==> config.mk <==
export PLATFORM = ihp-sg13g2
export DESIGN_NAME = serial_dac_ctrl
export DESIGN_NICKNAME = d
export VERILOG_FILES = /design/src/rtl/serial_dac_pkg.sv /design/src/rtl/sdac_bit_timer.sv /design/src/rtl/serial_dac_ctrl.sv
export SDC_FILE = /design/constraint.sdc
export NUM_CORES = 1
export LEC_CHECK = 0
export BUFFER_PORTS_ARGS = -buffer_cell sg13g2_buf_2
export CORE_MARGIN = 20
export CORE_UTILIZATION = 30
export CTS_CLUSTER_SIZE = 8
export DETAILED_ROUTE_END_ITERATION = 10
export PLACE_DENSITY_LB_ADDON = 0.05
export REMOVE_ABC_BUFFERS = 1
export SYNTH_ARGS = -nofsm -noshare
export SYNTH_HDL_FRONTEND = slang
export SYNTH_SLANG_ARGS = --single-unit
==> constraint.sdc <==
create_clock -name clk_X4 -period 2.3 [get_ports clk_X4]
set_clock_uncertainty 0.15 [all_clocks]
set_input_delay 0.115 -clock clk_X4 [delete_from_list [all_inputs] [get_ports clk_X4]]
set_output_delay 0.115 -clock clk_X4 [all_outputs]
set_load 0.005 [all_outputs]
==> src/rtl/serial_dac_pkg.sv <==
// Shared types and default parameter values for the serial DAC controller.
package serial_dac_pkg;

    typedef enum logic [1:0] {
        ST_IDLE  = 2'd0,
        ST_SHIFT = 2'd1,
        ST_LOAD  = 2'd2
    } state_t;

    localparam int DEF_DATA_W     = 12;
    localparam int DEF_NUM_CH     = 1;
    localparam int DEF_CLK_DIV    = 4;
    localparam int DEF_LD_LOW_CYC = 2;

endpackage

==> src/rtl/sdac_bit_timer.sv <==
// Bit-phase counter: produces the serial clock level and an end-of-bit pulse
// for one serial bit lasting CLK_DIV cycles of clk_X4 (negedge domain).
module sdac_bit_timer
    import serial_dac_pkg::*;
#(
    parameter int CLK_DIV = DEF_CLK_DIV
) (
    input  logic clk_X4,
    input  logic rst_n,
    input  logic run,
    output logic clk_level,
    output logic bit_end
);

    localparam int PH_W = $clog2(CLK_DIV);
    localparam logic [PH_W-1:0] PH_LAST = PH_W'(CLK_DIV - 1);
    localparam logic [PH_W-1:0] PH_HALF = PH_W'(CLK_DIV / 2);

    logic [PH_W-1:0] phase;

    // Phase is held at zero whenever no bit is being emitted, so each frame starts aligned.
    always_ff @(negedge clk_X4 or negedge rst_n) begin
        if (!rst_n) begin
            phase <= '0;
        end else if (!run || phase == PH_LAST) begin
            phase <= '0;
        end else begin
            phase <= phase + 1'b1;
        end
    end

    assign bit_end   = run && (phase == PH_LAST);
    assign clk_level = (phase >= PH_HALF);

endmodule

==> src/rtl/serial_dac_ctrl.sv <==
// Serial DAC controller: shifts NUM_CH daisy-chained DAC words MSB first, then strobes LD_5.
// Optional feature: define SERIAL_DAC_REPEAT_EN for continuous refresh of the last frame.
module serial_dac_ctrl
    import serial_dac_pkg::*;
#(
    parameter int DATA_W     = DEF_DATA_W,
    parameter int NUM_CH     = DEF_NUM_CH,
    parameter int CLK_DIV    = DEF_CLK_DIV,
    parameter int LD_LOW_CYC = DEF_LD_LOW_CYC
) (
    input  logic                     clk_X4,
    input  logic                     rst_n,
    input  logic                     enable,
    input  logic                     din_valid,
    input  logic [NUM_CH*DATA_W-1:0] din_data,
    output logic                     din_ready,
    output logic                     busy,
    output logic                     CLK_3,
    output logic                     SDI_4,
    output logic                     LD_5
);

    localparam int TOTAL = NUM_CH * DATA_W;
    localparam int BIT_W = (TOTAL > 1) ? $clog2(TOTAL) : 1;
    localparam int LD_W  = (LD_LOW_CYC > 1) ? $clog2(LD_LOW_CYC) : 1;
    localparam logic [BIT_W-1:0] BIT_LAST = BIT_W'(TOTAL - 1);
    localparam logic [LD_W-1:0]  LD_LAST  = LD_W'(LD_LOW_CYC - 1);

    state_t           state;
    state_t           state_nxt;
    logic [BIT_W-1:0] bit_cnt;
    logic [LD_W-1:0]  ld_cnt;
    logic [TOTAL-1:0] shreg;
    logic [TOTAL-1:0] rpt_frame;
    logic             accept;
    logic             restart;
    logic             shift_run;
    logic             bit_end;
    logic             bit_clk;
    logic             last_bit;
    logic             ld_last;

    assign accept    = din_valid && din_ready;
    assign shift_run = (state == ST_SHIFT) && enable;
    assign last_bit  = bit_end && (bit_cnt == BIT_LAST);
    assign ld_last   = (state == ST_LOAD) && (ld_cnt == LD_LAST);

    sdac_bit_timer #(
        .CLK_DIV (CLK_DIV)
    ) u_bit_timer (
        .clk_X4    (clk_X4),
        .rst_n     (rst_n),
        .run       (shift_run),
        .clk_level (bit_clk),
        .bit_end   (bit_end)
    );

`ifdef SERIAL_DAC_REPEAT_EN
    logic             rpt_pend;
    logic [TOTAL-1:0] frame;

    // rpt_pend marks the single IDLE cycle that follows a completed LOAD.
    always_ff @(negedge clk_X4 or negedge rst_n) begin
        if (!rst_n) begin
            rpt_pend <= 1'b0;
            frame    <= '0;
        end else begin
            rpt_pend <= ld_last && enable;
            if (accept) begin
                frame <= din_data;
            end
        end
    end

    assign restart   = (state == ST_IDLE) && rpt_pend && enable && !din_valid;
    assign rpt_frame = frame;
`else
    assign restart   = 1'b0;
    assign rpt_frame = '0;
`endif

    // State register
    always_ff @(negedge clk_X4 or negedge rst_n) begin
        if (!rst_n) begin
            state <= ST_IDLE;
        end else begin
            state <= state_nxt;
        end
    end

    // Next-state logic; dropping enable abandons the frame without a load strobe.
    always_comb begin
        state_nxt = state;
        case (state)
            ST_IDLE: begin
                if (accept || restart) begin
                    state_nxt = ST_SHIFT;
                end
            end
            ST_SHIFT: begin
                if (!enable) begin
                    state_nxt = ST_IDLE;
                end else if (last_bit) begin
                    state_nxt = ST_LOAD;
                end
            end
            ST_LOAD: begin
                if (!enable || ld_last) begin
                    state_nxt = ST_IDLE;
                end
            end
            default: state_nxt = ST_IDLE;
        endcase
    end

    // Frame shift register and bit/load counters
    always_ff @(negedge clk_X4 or negedge rst_n) begin
        if (!rst_n) begin
            shreg   <= '0;
            bit_cnt <= '0;
            ld_cnt  <= '0;
        end else begin
            if (accept) begin
                shreg <= din_data;
            end else if (restart) begin
                shreg <= rpt_frame;
            end else if (shift_run && bit_end) begin
                shreg <= shreg << 1;
            end

            if (shift_run && bit_end) begin
                bit_cnt <= (bit_cnt == BIT_LAST) ? '0 : bit_cnt + 1'b1;
            end else if (!shift_run) begin
                bit_cnt <= '0;
            end

            if ((state == ST_LOAD) && enable && !ld_last) begin
                ld_cnt <= ld_cnt + 1'b1;
            end else begin
                ld_cnt <= '0;
            end
        end
    end

    // Output logic; rst_n gates din_ready so nothing is offered while reset is held.
    always_comb begin
        din_ready = 1'b0;
        busy      = 1'b0;
        CLK_3     = 1'b1;
        SDI_4     = 1'b0;
        LD_5      = 1'b1;
        case (state)
            ST_IDLE: begin
                din_ready = enable && rst_n;
            end
            ST_SHIFT: begin
                busy  = 1'b1;
                CLK_3 = bit_clk;
                SDI_4 = shreg[TOTAL-1];
            end
            ST_LOAD: begin
                busy = 1'b1;
                LD_5 = 1'b0;
            end
            default: begin
                busy = 1'b0;
            end
        endcase
    end

endmodule

Yosys cells after proc, flatten, opt, wreduce, memory -nomap -nowiden
Index checks and enable logic that the tools add are counted.
W data, S select, Z words.
{"block": "op_classes", "div": 0, "n_reduce_logical": 18, "add_sub_neg": 3, "shifts": 0, "n_bitwise": 0, "order_cmp": 1, "n_eq_ne": 8, "multipliers": 0, "muxes": 17}
{"op": "$mux W12", "n": 2}
{"op": "$mux W4", "n": 3}
{"op": "$mux W2", "n": 5}
{"op": "$logic_and A1 B1 Y1", "n": 9}
{"op": "$mux W1", "n": 6}
{"op": "$pmux W2 S3", "n": 1}
{"op": "$add A4 B1 Y4 const B", "n": 1}
{"op": "$eq A2 B2 Y1 const B", "n": 2}
{"op": "$eq A4 B4 Y1 const B", "n": 1}
{"op": "$ne A2 B2 Y1 const B", "n": 2}
{"op": "$logic_not A1 Y1", "n": 3}
{"op": "$ne A3 B3 Y1 const B", "n": 1}
{"op": "$reduce_and A3 Y1", "n": 1}
{"op": "$add A2 B1 Y2 const B", "n": 1}
{"op": "$eq A2 B1 Y1 const B", "n": 1}
{"op": "$ge A2 B2 Y1 const B", "n": 1}
{"op": "$logic_not A2 Y1", "n": 1}
{"op": "$logic_or A1 B1 Y1", "n": 2}
{"op": "$ne A2 B1 Y1 const B", "n": 1}
{"op": "$reduce_bool A2 Y1", "n": 1}
{"op": "$reduce_or A2 Y1", "n": 1}
{"op": "$add A1 B1 Y1 const B", "n": 1}
{"block": "word_totals", "word_cells": 52, "latch_bits": 0, "register_bits": 21, "mem_count": 0, "mem_bits_ro": 0, "in_bits": 16, "ram_bits": 0, "output_inout_bits": 5}

Depth between registers and ports, before layout
{"block": "logic_depth", "ltp_word": 7, "depth_mapped": 6, "depth_no_buf": 4}

By module
A second synthesis with hierarchy kept.
{"block": "unflattened", "hier_cells": 91, "area_unflattened_um2": 1888.8}
{"module": "serial_dac_ctrl", "seq_area_each_um2": 930.8, "area_per_inst_um2": 1740.0, "cells_each": 84, "instances": 1}
{"module": "sdac_bit_timer", "seq_area_each_um2": 98.0, "area_per_inst_um2": 148.8, "cells_each": 7, "instances": 1}

==> impl_results.md <==
* RR Startpoint: u_bit_timer.phase[1]
* H-tree depth at 2
* Via Count at ~880
* Min-Delay Startpoint: shreg[2]
* Commonest non-fill, non-tap cells in the layout: inv_1 (37), buf_2 (23), dfrbpq_1 (21), nand2_1 (14), a22oi_1 (11)
* Io pins at 21
* DIE WIDTH at 119.6 µm
* Grt ovf at 0
* CP Buf/Inv Count at 1
* Avg Vias per Cell at roughly 5.3
* Placement Cell Area at approximately 2100 µm²
* Core area at between 5000 and 6000 µm²
* Postcts setup bufs at 0
* Die Y-Extent at between 100 and 150 µm
* Distinct cells, synth at 22
* Critical path startpoint: state[0]
* Pwr Density at between 300 and 400 nW/µm²
* RSZ-0062 raised after global routing: no
* Mapped cell area at approximately 1900 µm²
* Average size of a mapped cell at 17.27 µm²
* CTS Sinks at 21
* Relative slew slack at 0.8954
* Synth area leader: dfrbpq_1
* Yosys top cell area share at 0.5417
* Detailed placement HPWL at approximately 2.7 mm
* Port buffer count at 20
* DIE AREA at between 10000 and 15000 µm²
* Pin count of the biggest net entering global routing at 9
* # hold bufs at CTS at 0
* Mapped Cells at 110
* Final instance area at approximately 2300 µm²
* Multi-input gate area at about 690 µm²
* Endpoints failing hold at 0
* Critical path capture point type: output port
* Top post-synthesis cells by area: dfrbpq_1 (54%), a22oi_1 (6.3%), nand2_1 (5.3%)
* Clk pin slew, worst setup/hold paths at ~0.030 ns
* GPL Wtd Cong at 0.4961
* Seq/Total Area, Yosys at 0.5417
* Total clock buffers created by CTS at 5
* Share of layout cells above drive strength 1 at 0.2424
* HP Class: reg -> reg
* Int Power at ~690 µW
* Sw Share at 0.2105
* CP top delay family: simple AND/OR/NAND/NOR gates
* Clock power share at 0.283
* Starting density of the core at 0.3173
* #FFs+latches synth at 21
* Psw at about 180 µW
* CTS max path bufs at 2
* Critical path's slowest cell: dfrbpq_1
* Syn. warnings at 1
* CTS root buf: buf_4
* DRT iter0 DRCs at 33
* Router iterations before antenna repair at 4
* Max cap viols at 0
* WL/cell at about 22 µm
* GR Util All Layers at 0.03761
* Post-route DRC at 0
* Slew Viols, Final at 0
* Worst Hold Slack at ~0.14 ns
* Pins over their fanout limit at 0
* First-pass GRT wire length at approximately 5.7 mm
* Peak VDD IR at around 2000 µV
* Most common cell after layout, fill and taps aside: inv_1
* Flop pwr share at 0.644
* Filler cells at 405
* DRT antenna net count at 0
* Initial antenna violation count at 0
* Leak Pwr at between 200 and 250 nW
* Worst setup SP type: flop
* Clock Latency Late Sink at about 0.20 ns
* Resize count post-CTS at 0
* Total wire length at ~3.6 mm
* Slowest stage delay, CP at ~0.23 ns
* Final setup violation count at 0
* Combinational share of power at 0.073
* CTS tree: done
* Vias in the first global route at approximately 940
* Nets@finish at 180
* Cells along the critical path: nor2b_1 -> and2_1 -> buf_2
* Register area at ~1000 µm²
* Row cnt at 20
* Status: finished clean
* WS Path Type: reg -> out
* Worst EP arrival at 1.96 ns
* Worst-margin pin slew at about 0.26 ns
* Antenna fix cells at 0
* Area Growth Syn to Fin at 20.15%
* CP max FO at 5
* Tap cells at 0
* WP data required at roughly 2.0 ns
==> sequential cells by signal, summed over array words and instances (netlist names) <==
| signal | flops |
|---|---|
| state | 2 |
| ld_cnt | 1 |
| bit_cnt | 4 |
| u_bit_timer.phase | 2 |
| shreg | 12 |
==> tightest hold or removal path, delay by kind of cell (launching register included) <==
family,cells,cell delay (ns)
compound gates,1,0.05
simple gates,1,0.04
flops,1,0.17
==> power by group through the flow <==
stage | Sequential [mW] | Clock, mW | Combinational [mW]
global route | 0.566 | 0.280 | 0.0724
CTS | 0.563 | 0.251 | 0.0652
detailed placement | 0.567 | 0.0407 | 0.0643
floorplan | 0.562 | 0.0407 | 0.0354
global placement | 0.567 | 0.0407 | 0.0633
finish | 0.563 | 0.248 | 0.0638
==> worst paths after layout <==
check,to,slack (ns),depth (start not counted)
setup reg to reg,shreg[4],1.19,5
max in group asynchronous,shreg[2],0.43,3
hold / removal,shreg[2],0.14,2
hold reg to reg,shreg[2],0.14,2
min in group asynchronous,shreg[10],1.27,2
setup / recovery,SDI_4,0.07,3
==> stage by stage <==
step,setup TNS [ns],utilization,setup slack [ns],std cells,total power [mW]
final,0,0.3812,0.07337,165,0.8741
after floorplan,-1.662,-,-0.1654,105,0.6383
after CTS,0,0.3812,0.05883,165,0.8796
after detailed placement,0,0.3482,0.06389,137,0.6719
after global routing,0,0.3812,0.01154,165,0.9188
after global placement,0,0.3482,0.08383,137,0.6715
==> final cells by class <==
type	count	area share
timing repair buffer	32	0.1264
multi-input combinational	70	0.3029
inverter	13	0.03100
clock buffer	5	0.03180
sequential	21	0.4507
clock inverter	24	0.05723
==> synthesized netlist by cell type <==
| master | count |
|---|---|
| nor3_1 | 3 |
| nor4_2 | 1 |
| nand2b_1 | 5 |
| xnor2_1 | 2 |
| nand3b_1 | 1 |
| a21oi_1 | 8 |
| nand2_1 | 14 |
| nand4_1 | 2 |
| or2_2 | 1 |
| nor2b_2 | 1 |
| xor2_1 | 1 |
| buf_8 | 4 |
| inv_1 | 14 |
| a22oi_1 | 11 |
| a21oi_2 | 6 |
| dfrbpq_1 | 21 |
| nor2b_1 | 1 |
| and2_1 | 2 |
| nor2_1 | 8 |
| o21ai_1 | 2 |
| nand2_2 | 1 |
| buf_2 | 1 |
==> layer usage <==
layer   wire (µm)  track usage  vias to the layer above
Metal5          0            0                        -
Metal4         44            0                        0
Metal3       1791      0.06554                       11
Metal2       1741      0.08749                      379
Metal1          -            -                      491
==> cell families after synthesis <==
kind of cell | count (synthesis) | synth area share
xor+xnor | 3 | 0.02293
simple gates | 40 | 0.1844
compound gates | 27 | 0.1565
buf+inv | 19 | 0.09458
flops | 21 | 0.5417
Note: power is estimated with default switching activity, not from simulation.
